### src/rtl/pipe_credit_fifo.sv
// rtl/pipe_credit_fifo.sv - credit-gated receive FIFO behind a fixed-latency non-stallable pipeline (optional PIPE_CREDIT_FIFO_ERR_CHECK_EN adds sticky err)
module pipe_credit_fifo #(
    parameter int WIDTH   = 4,
    parameter int DEPTH   = 8,
    parameter int LATENCY = 4
) (
    input  logic                     CLK,
    input  logic                     ASYNCRESETN,
    input  logic                     launch,
    output logic                     credit_ok,
    input  logic [WIDTH-1:0]         I,
    input  logic                     I_valid,
    output logic [WIDTH-1:0]         O,
    output logic                     O_valid,
    input  logic                     O_ready,
`ifdef PIPE_CREDIT_FIFO_ERR_CHECK_EN
    output logic [$clog2(DEPTH):0]   count,
    output logic                     err
`else
    output logic [$clog2(DEPTH):0]   count
`endif
);

    localparam int AW = $clog2(DEPTH);
    localparam int CW = AW + 1;
    localparam int FW = $clog2(LATENCY + 1);
    localparam int SW = CW + 1;

    logic [WIDTH-1:0] mem [DEPTH];
    logic [AW-1:0]    rd_ptr;
    logic [AW-1:0]    wr_ptr;
    logic [FW-1:0]    inflight;
    logic [SW-1:0]    reserved;
    logic             full;
    logic             pop;
    logic             push;
    logic             inc_inflight;
    logic             dec_inflight;

    // Reserved slots = stored words plus words still travelling through the pipeline.
    always_comb begin
        reserved     = {1'b0, count} + SW'(inflight);
        credit_ok    = reserved < SW'(DEPTH);
        full         = count == CW'(DEPTH);
        O_valid      = count != '0;
        O            = mem[rd_ptr];
        pop          = O_valid && O_ready;
        // A pop on a full FIFO frees the slot the arriving word needs.
        push         = I_valid && (!full || pop);
        inc_inflight = launch && credit_ok;
        // Guard against an I_valid with nothing launched (forced input) wrapping the counter.
        dec_inflight = I_valid && (inflight != '0);
    end

    // Storage write; contents are intentionally not reset.
    always_ff @(posedge CLK) begin
        if (push) begin
            mem[wr_ptr] <= I;
        end
    end

    // Pointers and occupancy; pointers wrap naturally because DEPTH is a power of two.
    always_ff @(posedge CLK or negedge ASYNCRESETN) begin
        if (!ASYNCRESETN) begin
            rd_ptr <= '0;
            wr_ptr <= '0;
            count  <= '0;
        end else begin
            if (push) begin
                wr_ptr <= wr_ptr + AW'(1);
            end
            if (pop) begin
                rd_ptr <= rd_ptr + AW'(1);
            end
            case ({push, pop})
                2'b10:   count <= count + CW'(1);
                2'b01:   count <= count - CW'(1);
                default: count <= count;
            endcase
        end
    end

    // Words launched but not yet arrived; a launch without credit is not counted.
    always_ff @(posedge CLK or negedge ASYNCRESETN) begin
        if (!ASYNCRESETN) begin
            inflight <= '0;
        end else begin
            case ({inc_inflight, dec_inflight})
                2'b10:   inflight <= inflight + FW'(1);
                2'b01:   inflight <= inflight - FW'(1);
                default: inflight <= inflight;
            endcase
        end
    end

`ifdef PIPE_CREDIT_FIFO_ERR_CHECK_EN
    // Sticky protocol-violation flag: launch without credit, or an arriving word dropped on full.
    always_ff @(posedge CLK or negedge ASYNCRESETN) begin
        if (!ASYNCRESETN) begin
            err <= 1'b0;
        end else if ((launch && !credit_ok) || (I_valid && !push)) begin
            err <= 1'b1;
        end
    end
`endif

endmodule

### config.mk
export PLATFORM = asap7
export DESIGN_NAME = pipe_credit_fifo
export DESIGN_NICKNAME = d
export VERILOG_FILES = /design/src/rtl/pipe_credit_fifo.sv
export SDC_FILE = /design/constraint.sdc
export NUM_CORES = 1
export LEC_CHECK = 0
export BUFFER_PORTS_ARGS = -buffer_cell BUFx3_ASAP7_75t_R
export CAP_MARGIN = 10
export CORE_MARGIN = 1.2
export CORE_UTILIZATION = 25
export CORNER = TC
export DETAILED_ROUTE_END_ITERATION = 7
export REMOVE_ABC_BUFFERS = 1
export SLEW_MARGIN = 25
export SYNTH_ARGS = -nofsm -noshare
export SYNTH_HDL_FRONTEND = slang
export SYNTH_SLANG_ARGS = --single-unit
### constraint.sdc
# times in ps, capacitances in fF
create_clock -name CLK -period 300 [get_ports CLK]
set_input_delay 45 -clock CLK [delete_from_list [all_inputs] [get_ports CLK]]
set_output_delay 45 -clock CLK [all_outputs]
set_load 1 [all_outputs]
# After elaboration in Yosys (flattened, before gate mapping)

Memory sizes are Yosys's and may differ from the RTL's.
Cells that the tools add are included.

$add $sub $neg: 7
Reduce and logical (&&, ||, !) cells: 10
$lt $le $gt $ge: 1
Mux-type cells: 4
Equal/unequal tests: 5

Operators with widths:

| cell                | count |
|---|---|
| $add 3x1->3 const B | 3 |
| $pmux 4 s2          | 1 |
| $pmux 3 s2          | 1 |
| $add 4x3->5         | 1 |
| $lt 5x4->1 const B  | 1 |
| $add 4x1->4 const B | 1 |
| $eq 2x1->1 const B  | 2 |
| $eq 2x2->1 const B  | 2 |
| $eq 4x4->1 const B  | 1 |
| $logic_and 1x1->1   | 4 |
| $reduce_bool 2->1   | 2 |
| $reduce_bool 4->1   | 1 |
| $sub 4x1->4 const B | 1 |
| $reduce_bool 3->1   | 1 |
| $sub 3x1->3 const B | 1 |
| $mux 1              | 2 |
| $logic_not 1->1     | 1 |
| $logic_or 1x1->1    | 1 |

Flip-flop bits (word level): 13
Bits in writable memories: 32
Logic and storage cells: 32
Output and inout port bits: 10
Bits of input ports: 9
Memories: 1

Memory list:

| name | words | bits a word | read ports | clocked after Yosys merged registers in | write ports | RTL line | text |
|---|---|---|---|---|---|---|---|
| mem  | 8     | 4           | 1          | 0                                       | 1           | 29       | `logic [WIDTH-1:0] mem [DEPTH];` |

# Longest topological paths before layout

Gate-level depths: netlist of the first run.

Word-level depth: 6
Mapped depth: 9
Mapped depth without buffers: 7

# Least setup slack after synthesis of the first run

OpenSTA, ideal clock, no wires.

Kind: register -> register
Start point: register count[1]
End point: register count[2]
Slack: 1.1 ps
Period minus slack after synthesis: 298.9 ps
Cell stages (with the launch flop): 10
Arrival: 280.0 ps
Path through: DFFASRHQNx1 > BUFx4f > NAND3x2 > OA211x2 > BUFx3 > FAx1 > INVx1 > OR4x1 > OA31x2 > XNOR2x2

Cells in the longest elaborated chain, start to end: 6
Elaborated cells on any way between the ends: 12
Classes of those cells: add/sub (2); eq/ne (3); mux (1); reduce/logical (6)

RTL lines:

| what                                                 | RTL line | text |
|---|---|---|
| from (decl)                                          | 20       | `output logic [$clog2(DEPTH):0] count` |
| from (signal assigned)                               | 76       | `2'b10: count <= count + CW'(1);` |
| from (signal assigned)                               | 77       | `2'b01: count <= count - CW'(1);` |
| from (signal assigned)                               | 78       | `default: count <= count;` |
| $eq 4x4->1 or $reduce_bool 4->1 (tied branches)      | 44, 45   |  |
| $logic_not 1->1 or $logic_and 1x1->1 (tied branches) | 49, 47   |  |
| $logic_or 1x1->1                                     | 49       | `push = I_valid && (!full \|\| pop);` |
| $logic_and 1x1->1                                    | 49       |  |
| $eq 2x1->1 or $eq 2x2->1 (tied branches)             | 75       | `case ({push, pop})` |
| $pmux 4 s2 or $reduce_bool 2->1 (tied branches)      | --       |  |

Several ways; a longest one is shown, not always the timed one.
A chain may end at the register's enable or synchronous reset.

# Worst setup path after layout of the first run

Start point: register rd_ptr[0]
End point: output port O[0]

Cells in the longest elaborated chain, start to end: 1

RTL lines:

| what                   | RTL line | text |
|---|---|---|
| from (decl)            | 30       | `logic [AW-1:0] rd_ptr;` |
| from (signal assigned) | 73       | `rd_ptr <= rd_ptr + AW'(1);` |
| $mem_v2 8x4            | --       |  |
| to (decl)              | 13       | `output logic [WIDTH-1:0] O,` |

Every way passes these cells.

==> impl_metrics.py, run 1 <==
metrics = {
    "finish": {
        "fraction_of_layout_cells_with_a_size_suffix_above_1_pct": 29.8,
        "layout.nets": 341,
        "fin_util_pct": 30.0,
        "final_area_um2": 43.1,
        "area_delta_synth_final_pct": 16.7,
        "antenna_cells_inserted": 0,
        "regArea_um2": 14.3,
        "n_fill_cell": 640,
        "multi_input_area_um2": 18.4,
    },
    "place": {
        "numPortBuffers": 18,
        "post_dp_cell_area_um2": 40.5,
        "globalplace.congestion": 0.529,
        "hpwlAfterDp_um": 493,
    },
    "floorplanning": {
        "die_area_um2": 212,
        "horizontal_extent_of_the_die_um": 14.6,
        "floorplan.die.height_um": 14.6,
        "io_pins": 19,
        "start_util_pct": 25.7,
        "core_area_um2": 144,
        "floorplan.rows": 44,
    },
    "worst_setup_path": {
        "crit_path_max_incr_delay_ps": 76,
        "path_max_fanout": 7,
        "crit_slowest_cell": "DFFASRHQNx1_ASAP7_75t_R",
        "critical_path.cell_chain": "BUFx3, NAND2x1, OA211x2, OR3x1, OA21x2, BUFx3",
        "timing.critical_path.buf_inv": 2,
        "crit_cells": 6,
        "setup.worst_path.class": "register to output port",
        "cp_data_required_time_ps": 255,
        "length_in_cells_of_the_worst_reg_to_reg_path": 8,
        "crit_arrival_ps": 278,
        "cp-end-kind": "output port",
        "cp_top_family": "flip-flops",
        "timing.critical_path.mode_cell": "BUFx3_ASAP7_75t_R",
        "cp_startpoint_kind": "register",
    },
    "pwr": {
        "powerDensity_nw_per_um2": 26800,
        "p_comb_share_pct": 53.3,
        "peakVddDrop_mv": 4.85,
        "clock_power_share_pct": 14.0,
        "p_leak_uw": 0.0333,
        "power.switching_fraction_pct": 35.6,
        "power.net_switching_uw": 412,
        "power_report.internal_total_uw": 745,
        "seq_power_share_pct": 32.7,
        "fin_total_pwr_uw": 1160,
    },
    "synth": {
        "synth_cells": 290,
        "synth-seq-cells": 45,
        "post_synth_instance_area_um2": 37.0,
        "synth_top_flop_cell": "DFFHQNx1_ASAP7_75t_R",
        "synthArstFlopShare_pct": 28.9,
        "synth.avg_cell_area_um2": 0.128,
        "ys.warnings.count": 1,
        "synth_seq_area_share_pct": 38.6,
        "yosys.cell_types.count": 38,
    },
    "timing": {
        "setup_viol": 4,
        "tightest_slew_ps": 110,
        "rsz_0062_raised_after_global_routing": "true",
        "holdWs_ps": 15.5,
        "final_period_minus_worst_setup_slack_ps": 323,
        "final.period_utilization_pct": 108,
        "worst_setup_slack_after_layout_ps": -22.9,
        "max_slew_margin_vs_limit_pct": 65.5,
        "hold_violations": 0,
        "setup_tns_ps": -86.0,
        "timing.final.max_slew_violations": 0,
        "max_clock_freq_ghz": 3.10,
        "timing.clock.skew_ps": 3.61,
    },
    "routing": {
        "detail_route.vias_per_cell": 5.97,
        "drt.antenna.violating_nets": 0,
        "dr.pass1.iters": 4,
        "route.vias.total": 2506,
        "wire_per_inst_um": 1.62,
        "post-route-drc-count": 0,
        "detailedRoute.firstIterationViolations": 116,
        "totalWireLength_um": 679,
    },
    "status": {
        "violated_checks": "setup timing",
        "status": "finished, violations left",
    },
    "cts": {
        "insertion_delay_ps": 58,
        "tritoncts.num_buffers": 5,
        "cts_root_buf": "BUFx4_ASAP7_75t_R",
        "htreeDepth": 2,
        "cts.clk_slew.worst_paths_ps": 28,
        "tritoncts_clock_tree": "built",
        "clockBufferDepth": 2,
        "clock_sink_total": 45,
    },
    "grt": {
        "pin_count_of_the_biggest_net_entering_global_routing": 24,
        "grt-ovfl-total": 0,
        "first_pass_grt_wire_length_um": 1100,
        "grt_util_all_layers_pct": 4.02,
        "first_global_vias": 2301,
    },
    "min_path": {
        "worstHoldPathCells": 2,
        "worstHoldPathType": "primary input to register",
    },
    "flow_run": {
        "max_cap_violations": 0,
    },
}
[timing repair]
action,in CTS,in global routing
gates cloned,0,0
endpoints found under the hold margin,13,0
pin swaps,9,3
resized for setup,2,2
hold buffers,2,0
endpoints found under the setup margin,5,5
setup buffers,3,7
[power groups by stage]
stage	Sequential, uW	Clock [uW]	Combinational [uW]
3_5_place_dp	398	0	567
5_1_grt	384	169	649
3_3_place_gp	397	0	563
2_1_floorplan	425	0	410
6_report	378	162	617
4_1_cts	388	163	591
[layout by cell type (no fill, tap or decap), types with 2 or more instances in the layout]
master                   synthesis  layout
AOI21x1_ASAP7_75t_R              2       2
AND2x2_ASAP7_75t_R               5       5
XNOR2x2_ASAP7_75t_R              7       7
BUFx2_ASAP7_75t_R                5       3
NOR2x1_ASAP7_75t_R               7       7
NAND2x2_ASAP7_75t_R              4       4
BUFx4_ASAP7_75t_R                0       5
OAI21x1_ASAP7_75t_R              7       7
TIEHIx1_ASAP7_75t_R              1      13
BUFx6f_ASAP7_75t_R               6       3
NAND2x1_ASAP7_75t_R             19      19
AOI211x1_ASAP7_75t_R             2       2
OA221x2_ASAP7_75t_R              2       2
DFFASRHQNx1_ASAP7_75t_R         13      13
INVx4_ASAP7_75t_R                1       2
BUFx24_ASAP7_75t_R               0       2
OR3x1_ASAP7_75t_R                9       9
BUFx3_ASAP7_75t_R                5      35
AND3x1_ASAP7_75t_R              33      33
OR4x1_ASAP7_75t_R                4       4
INVx1_ASAP7_75t_R               47      47
OA211x2_ASAP7_75t_R             15      15
AND4x1_ASAP7_75t_R               2       2
DFFHQNx1_ASAP7_75t_R            32      32
AO21x1_ASAP7_75t_R              40      40
OA21x2_ASAP7_75t_R               7       7
AO21x2_ASAP7_75t_R               2       2
[sequential cells by signal (all words and copies together), names as in the netlist]
signal,flops
rd_ptr,3
count,4
wr_ptr,3
inflight,3
mem,32
[cell type report]
cell class	instances	area share, %
tap	88	5.95
timing repair buffer	40	8.45
sequential	45	33.1
inverter	49	5.17
clock buffer	8	3.38
multi-input combinational	177	42.7
tie	13	1.32
[worst register-to-register path, stage delays in order, from the launching register on]
cell                     delay (ps)
DFFASRHQNx1_ASAP7_75t_R          66
BUFx3_ASAP7_75t_R                26
NAND3x2_ASAP7_75t_R              11
OA211x2_ASAP7_75t_R              40
FAx1_ASAP7_75t_R                 32
INVx1_ASAP7_75t_R                14
OR4x1_ASAP7_75t_R                37
OA31x2_ASAP7_75t_R               28
XNOR2x2_ASAP7_75t_R              28
[stage by stage]
stage / setup WS, ps / cells
after global placement: 21.7 / 400
after CTS: -25.1 / 413
final: -22.9 / 420
after global routing: -34.0 / 420
after floorplan: -3.22 / 284
after detailed placement: 16.1 / 400
[worst paths after layout]
path                             start          end  slack (ps)
setup / recovery             rd_ptr[0]         O[0]         -23
hold / removal                    I[2]    mem[4][2]          16
setup reg to reg              count[2]     count[2]           5
hold reg to reg              mem[7][0]    mem[7][0]          65
max in group asynchronous  ASYNCRESETN    rd_ptr[0]         261
min in group asynchronous  ASYNCRESETN  inflight[1]          16
[cells by family (layout without fill, tap and decap cells)]
group | count (synthesis) | in the layout | share of synthesized area [%]
buffers and inverters | 67 | 97 | 11.5
DFF | 45 | 45 | 38.6
other | 1 | 13 | 0.118
AOI/OAI and AO/OA | 80 | 80 | 23.1
and+or+nand+nor | 88 | 88 | 22.6
adders and majority gates | 1 | 1 | 0.552
xor gates and xnor gates | 8 | 8 | 3.51
[per-layer routing]
metal | wire (um) | vias to the layer above | global-route usage (%)
M1 | - | 1029 | -
M2 | 314 | 1372 | 9.80
M7 | 0 | - | 0
M3 | 304 | 97 | 7.33
M6 | 0 | 0 | 0
M5 | 7 | 0 | 0.761
M4 | 53 | 8 | 1.68
[Yosys cell counts, types with 4 or more instances]
| master | count | share of area, % |
|---|---|---|
| OA211x2_ASAP7_75t_R | 15 | 4.7 |
| OAI21x1_ASAP7_75t_R | 7 | 2.2 |
| OR3x1_ASAP7_75t_R | 9 | 2.1 |
| NAND2x2_ASAP7_75t_R | 4 | 1.6 |
| DFFHQNx1_ASAP7_75t_R | 32 | 25 |
| OR4x1_ASAP7_75t_R | 4 | 1.1 |
| BUFx2_ASAP7_75t_R | 5 | 0.99 |
| AND2x2_ASAP7_75t_R | 5 | 1.2 |
| DFFASRHQNx1_ASAP7_75t_R | 13 | 13 |
| NOR2x1_ASAP7_75t_R | 7 | 1.7 |
| BUFx6f_ASAP7_75t_R | 6 | 2.4 |
| AO21x1_ASAP7_75t_R | 40 | 9.5 |
| AND3x1_ASAP7_75t_R | 33 | 7.8 |
| XNOR2x2_ASAP7_75t_R | 7 | 3.0 |
| OA21x2_ASAP7_75t_R | 7 | 1.9 |
| INVx1_ASAP7_75t_R | 47 | 5.6 |
| BUFx3_ASAP7_75t_R | 5 | 1.2 |
| NAND2x1_ASAP7_75t_R | 19 | 4.5 |
Power figures use the tool's default switching activity.
==> run 2: changes to the inputs <==
==> constraint.sdc (replaced) <==
# times in ps, capacitances in fF
create_clock -name CLK -period 300 [get_ports CLK]
set_input_delay 45 -clock CLK [delete_from_list [all_inputs] [get_ports CLK]]
set_output_delay 45 -clock CLK [all_outputs]
set_load 5 [all_outputs]
==> run 2 against run 1 <==
Against the previous run: register-to-register slack better by 3 ps; count of clock-buffer cells in the layout down 1; critical path depth unchanged; final cell count up 1.2%; hold slack worse by 3.1 ps; utilization up 0.27 points; via count up 1.5%; sequential share of layout area down 0.30 points; the run still ends with setup timing unresolved; global-route usage up 0.18 points; combinational power up 14%; flip-flop and latch count unchanged; clock power down 10%.
==> impl_metrics.py, run 2 (synthesized netlist as in run 1, its figures left out) <==
metrics = {
    "status": {
        "status": "finished, violations left",
        "violated_checks": "setup timing",
    },
    "finish": {
        "mostFrequentLayoutCell": "INVx1_ASAP7_75t_R",
        "layout_common_cells": "INVx1_ASAP7_75t_R (47), AO21x1_ASAP7_75t_R (40), BUFx3_ASAP7_75t_R (37)",
        "area_delta_synth_final_pct": 17.7,
        "layout_top_registers": "mem (32), count (4)",
        "antenna_cells_inserted": 0,
        "final-instance-count-excl-fill": 425,
        "final_area_um2": 43.5,
        "n_fill_cell": 626,
        "largest-register": "mem",
        "largest_register_ffs": 32,
        "fraction_of_layout_cells_with_a_size_suffix_above_1_pct": 30.9,
        "layout.nets": 346,
    },
    "place": {
        "globalplace.congestion": 0.528,
        "post_dp_cell_area_um2": 40.5,
        "post-place-ws_ps": 17.9,
        "numPortBuffers": 18,
        "hpwlAfterDp_um": 517,
        "post-place-cells": 400,
    },
    "grt": {
        "grt_util_all_layers_pct": 4.20,
        "first_pass_grt_wire_length_um": 1140,
        "grt-ovfl-total": 0,
        "pin_count_of_the_biggest_net_entering_global_routing": 24,
        "first_global_vias": 2270,
    },
    "worst_setup_path": {
        "length_in_cells_of_the_worst_reg_to_reg_path": 8,
        "cp-end-kind": "output port",
        "reg2reg_to": "count[2]",
        "setup.worst_path.class": "register to output port",
        "worstSetupEndpoint": "O[3]",
        "crit_arrival_ps": 281,
        "timing.rr.start": "count[2]",
        "cp_startpoint_kind": "register",
        "timing.critical_path.from": "rd_ptr[1]",
        "cp_data_required_time_ps": 255,
        "path_max_fanout": 12,
        "r2r_setup_slack_ps": 9,
    },
    "pwr": {
        "powerDensity_nw_per_um2": 28100,
        "p_leak_uw": 0.0339,
        "peakVddDrop_mv": 4.34,
        "fin_total_pwr_uw": 1220,
    },
    "timing": {
        "hold_violations": 0,
        "worst_setup_slack_after_layout_ps": -25.9,
        "final_period_minus_worst_setup_slack_ps": 326,
        "holdWs_ps": 12.4,
        "rsz_0062_raised_after_global_routing": "true",
        "timing.final.max_slew_violations": 0,
        "timing.clock.skew_ps": 3.61,
        "setup_viol": 4,
        "tightest_slew_ps": 109,
        "max_slew_margin_vs_limit_pct": 65.9,
        "max_clock_freq_ghz": 3.07,
        "final.period_utilization_pct": 109,
    },
    "cts": {
        "tritoncts.num_buffers": 5,
        "cts.clk_slew.worst_paths_ps": 30,
        "clockBufferDepth": 2,
        "insertion_delay_ps": 59,
        "clock_sink_total": 45,
        "htreeDepth": 2,
        "tritoncts_clock_tree": "built",
        "cts_root_buf": "BUFx4_ASAP7_75t_R",
    },
    "routing": {
        "detailedRoute.firstIterationViolations": 47,
        "post-route-drc-count": 0,
        "drt.antenna.violating_nets": 0,
        "totalWireLength_um": 715,
        "wire_per_inst_um": 1.68,
        "route.vias.total": 2544,
        "detail_route.vias_per_cell": 5.99,
        "dr.pass1.iters": 3,
    },
    "floorplanning": {
        "core_area_um2": 144,
        "floorplan.rows": 44,
        "start_util_pct": 25.7,
        "horizontal_extent_of_the_die_um": 14.6,
        "die_area_um2": 212,
        "io_pins": 19,
        "floorplan.die.height_um": 14.6,
    },
    "flow_run": {
        "max_cap_violations": 0,
    },
    "min_path": {
        "worstHoldPathCells": 2,
        "worstHoldPathType": "primary input to register",
    },
}
-- run 2: final cells by class --
type / count / area [um^2] / share of cell area, %
flip-flops and latches: 45 / 14.3 / 32.8
well taps: 88 / 2.57 / 5.89
multi-input cells: 177 / 18.4 / 42.3
tie cells: 13 / 0.569 / 1.31
clock inverters: 1 / 0.117 / 0.268
repair buffers: 45 / 4.26 / 9.78
clock buffers: 7 / 1.15 / 2.65
inverters: 49 / 2.20 / 5.06
-- run 2: critical path, stage by stage, from the launching register on --
cell	delay, ps
DFFASRHQNx1_ASAP7_75t_R	73
BUFx6f_ASAP7_75t_R	31
NAND2x1_ASAP7_75t_R	11
OA211x2_ASAP7_75t_R	35
AO21x1_ASAP7_75t_R	24
OA21x2_ASAP7_75t_R	25
BUFx6f_ASAP7_75t_R	20
-- run 2: worst min path at each step --
stage	start	endpoint	slack, ps
2_1_floorplan	ASYNCRESETN	count[0]	24
3_3_place_gp	ASYNCRESETN	count[3]	47
3_5_place_dp	ASYNCRESETN	count[3]	47
4_1_cts	I[2]	mem[4][2]	13
5_1_grt	I[2]	mem[4][2]	10
6_report	I[2]	mem[4][2]	12
-- run 2: metrics by stage --
step	TNS [ps]	util [%]
after floorplan	-51.1	-
after global placement	0	28.2
after detailed placement	0	28.2
after CTS	-120	30.0
after global routing	-140	30.3
final	-99.5	30.3
-- run 2: routing by layer --
layer / routed length [um] / global-route usage, % / up-vias
M2: 319 / 10.6 / 1365
M1: - / - / 1039
M4: 70 / 1.53 / 8
M6: 0 / 0 / 0
M7: 0 / 0 / -
M5: 8 / 0.937 / 0
M3: 317 / 7.43 / 132
-- run 2: what timing repair did --
action	in CTS	in global routing
hold buffers	2	0
endpoints found under the hold margin	13	0
endpoints found under the setup margin	6	6
gates resized for setup	10	1
pin swaps	2	3
cloned	0	1
setup buffers	10	4
-- run 2: power by group --
group / switching (uW) / internal [uW] / total, uW
Sequential: 54.7 / 323 / 378
Clock: 65.2 / 79.7 / 145
Combinational: 352 / 350 / 702
Total: 472 / 753 / 1220
==> run 3: changes to the inputs <==
--- a/config.mk
+++ b/config.mk
@@ -7,10 +7,14 @@
 export LEC_CHECK = 0
 export BUFFER_PORTS_ARGS = -buffer_cell BUFx3_ASAP7_75t_R
 export CAP_MARGIN = 10
+export CELL_PAD_IN_SITES_DETAIL_PLACEMENT = 0
+export CELL_PAD_IN_SITES_GLOBAL_PLACEMENT = 1
 export CORE_MARGIN = 1.2
 export CORE_UTILIZATION = 25
 export CORNER = TC
+export CTS_BUF_LIST = BUFx8_ASAP7_75t_R
 export DETAILED_ROUTE_END_ITERATION = 7
+export PLACE_DENSITY_LB_ADDON = 0.1
 export REMOVE_ABC_BUFFERS = 1
 export SLEW_MARGIN = 25
 export SYNTH_ARGS = -nofsm -noshare
==> run 3 against run 2 <==
Against the previous run: the flow still finishes with violations (setup timing); hold slack worse by 6.0 ps; clock skew is 1.3 ps lower; highest routed layer unchanged; setup slack improved by 2.4 ps; maximum frequency is 0.74% higher; sequential share of layout area rose by 0.17 points; final cell count is 0.94% lower; power fell by 0.95%; register-to-register slack hardly changed; die area unchanged; routed wire length grew 10%.
==> impl_metrics.py, run 3 (synthesized netlist as in run 1, its figures left out) <==
metrics = {
    "grt": {
        "first_pass_grt_wire_length_um": 1220,
        "grt-ovfl-total": 0,
        "first_global_vias": 2271,
        "pin_count_of_the_biggest_net_entering_global_routing": 23,
        "grt_util_all_layers_pct": 4.69,
    },
    "worst_setup_path": {
        "cp_startpoint_kind": "register",
        "crit_arrival_ps": 279,
        "path_max_fanout": 6,
        "critical_path.cell_chain": "BUFx6f, NAND2x1, OA211x2, AO21x1, OA21x2, BUFx6f",
        "timing.critical_path.mode_cell": "BUFx6f_ASAP7_75t_R",
        "cp_data_required_time_ps": 255,
        "setup.worst_path.class": "register to output port",
        "crit_path_max_incr_delay_ps": 80,
        "cp-end-kind": "output port",
        "crit_slowest_cell": "DFFASRHQNx1_ASAP7_75t_R",
        "cp_top_family": "compound AO/OA/AOI/OAI gates",
        "timing.critical_path.buf_inv": 2,
    },
    "cts": {
        "insertion_delay_ps": 49,
        "cts.clk_slew.worst_paths_ps": 17,
        "tritoncts.num_buffers": 5,
        "cts_root_buf": "BUFx8_ASAP7_75t_R",
        "clockBufferDepth": 2,
        "htreeDepth": 2,
        "tritoncts_clock_tree": "built",
        "clock_sink_total": 45,
    },
    "finish": {
        "layout.nets": 342,
        "layout_common_cells": "INVx1_ASAP7_75t_R (47), AO21x1_ASAP7_75t_R (40), AND3x1_ASAP7_75t_R (33)",
        "area_delta_synth_final_pct": 17.2,
        "mostFrequentLayoutCell": "INVx1_ASAP7_75t_R",
        "largest_register_ffs": 32,
        "antenna_cells_inserted": 0,
        "final_area_um2": 43.3,
        "n_fill_cell": 702,
        "layout_top_registers": "mem (32), count (4)",
        "largest-register": "mem",
        "fraction_of_layout_cells_with_a_size_suffix_above_1_pct": 30.0,
    },
    "timing": {
        "hold_violations": 0,
        "rsz_0062_raised_after_global_routing": "true",
        "holdWs_ps": 6.38,
        "setup_tns_ps": -88.3,
        "timing.clock.skew_ps": 2.29,
        "final_period_minus_worst_setup_slack_ps": 324,
        "tightest_slew_ps": 88.3,
        "final.period_utilization_pct": 108,
        "setup_viol": 4,
        "timing.final.max_slew_violations": 0,
        "worst_setup_slack_after_layout_ps": -23.5,
        "max_slew_margin_vs_limit_pct": 72.4,
        "max_clock_freq_ghz": 3.09,
    },
    "floorplanning": {
        "start_util_pct": 25.7,
        "floorplan.rows": 44,
        "floorplan.die.height_um": 14.6,
        "horizontal_extent_of_the_die_um": 14.6,
        "io_pins": 19,
        "die_area_um2": 212,
        "core_area_um2": 144,
    },
    "routing": {
        "wire_per_inst_um": 1.87,
        "post-route-drc-count": 0,
        "route.vias.total": 2494,
        "dr.pass1.iters": 2,
        "totalWireLength_um": 788,
        "detail_route.vias_per_cell": 5.92,
        "drt.antenna.violating_nets": 0,
        "detailedRoute.firstIterationViolations": 47,
    },
    "min_path": {
        "worstHoldPathType": "primary input to asynchronous set/reset pin",
    },
    "flow_run": {
        "max_cap_violations": 0,
    },
    "pwr": {
        "powerDensity_nw_per_um2": 28000,
        "p_leak_uw": 0.0334,
        "peakVddDrop_mv": 4.37,
    },
    "place": {
        "globalplace.congestion": 0.521,
        "post_dp_cell_area_um2": 40.9,
        "hpwlAfterDp_um": 566,
        "numPortBuffers": 18,
        "post-place-ws_ps": 12.0,
    },
    "status": {
        "status": "finished, violations left",
        "violated_checks": "setup timing",
    },
}
## run 3: cell types whose count changed in the layout (fill, tap and decap cells not counted)
cell / previous run / this run
BUFx6f_ASAP7_75t_R: 6 / 8
INVx6_ASAP7_75t_R: 1 / 0
BUFx10_ASAP7_75t_R: 1 / 0
BUFx8_ASAP7_75t_R: 0 / 7
BUFx24_ASAP7_75t_R: 1 / 0
BUFx3_ASAP7_75t_R: 37 / 31
INVx2_ASAP7_75t_R: 1 / 2
BUFx4_ASAP7_75t_R: 5 / 0
## run 3: layout make-up
type	count	area [um^2]	share of cell area (%)
Tap cell	88	2.57	5.92
Multi-Input combinational cell	177	18.4	42.5
Tie cell	13	0.569	1.31
Inverter	49	2.20	5.08
Clock buffer	7	1.22	2.83
Sequential cell	45	14.3	32.9
Timing Repair Buffer	41	4.02	9.29
Clock inverter	1	0.0583	0.135
## run 3: metrics by stage
stage               power (uW)  instances  util [%]
finish                    1210        421      30.1
detailed placement        1030        403      28.5
global route              1260        421      30.1
floorplan                  883        284         -
global placement          1040        403      28.5
CTS                       1220        419      30.0
## run 3: routing by layer
| layer | GRT usage, % | wire length (um) | vias to the layer above | share of wire (%) |
|---|---|---|---|---|
| M7 | 0 | 0 | - | 0 |
| M3 | 7.98 | 349 | 69 | 44 |
| M1 | - | - | 1032 | - |
| M4 | 1.12 | 27 | 22 | 3.4 |
| M5 | 2.01 | 29 | 0 | 3.7 |
| M6 | 0 | 0 | 0 | 0 |
| M2 | 11.9 | 382 | 1371 | 48 |
## run 3: worst paths after layout
path	from	to	slack [ps]	cells after the start
worst min-delay path	ASYNCRESETN	count[3]	6	2
worst max-delay path	rd_ptr[1]	O[3]	-24	6
max in group asynchronous	ASYNCRESETN	rd_ptr[2]	278	2
worst min register to register	mem[7][1]	mem[7][1]	65	2
worst max register to register	count[1]	count[2]	8	8
min in group CLK	launch	inflight[0]	26	3
## run 3: repair_timing
item | CTS | global route
gates cloned | 2 | 0
endpoints found under the setup margin | 5 | 5
endpoints found under the hold margin | 13 | 0
hold buffers | 1 | 0
pin swaps | 2 | 3
setup buffers | 5 | 2
resized for setup | 9 | 0
## run 3: where the power goes
group / leakage (uW) / switching, uW / internal (uW)
Clock: 0.00172 / 62.0 / 80.0
Combinational: 0.0221 / 350 / 341
Sequential: 0.00960 / 55.4 / 325
Total: 0.0334 / 467 / 746
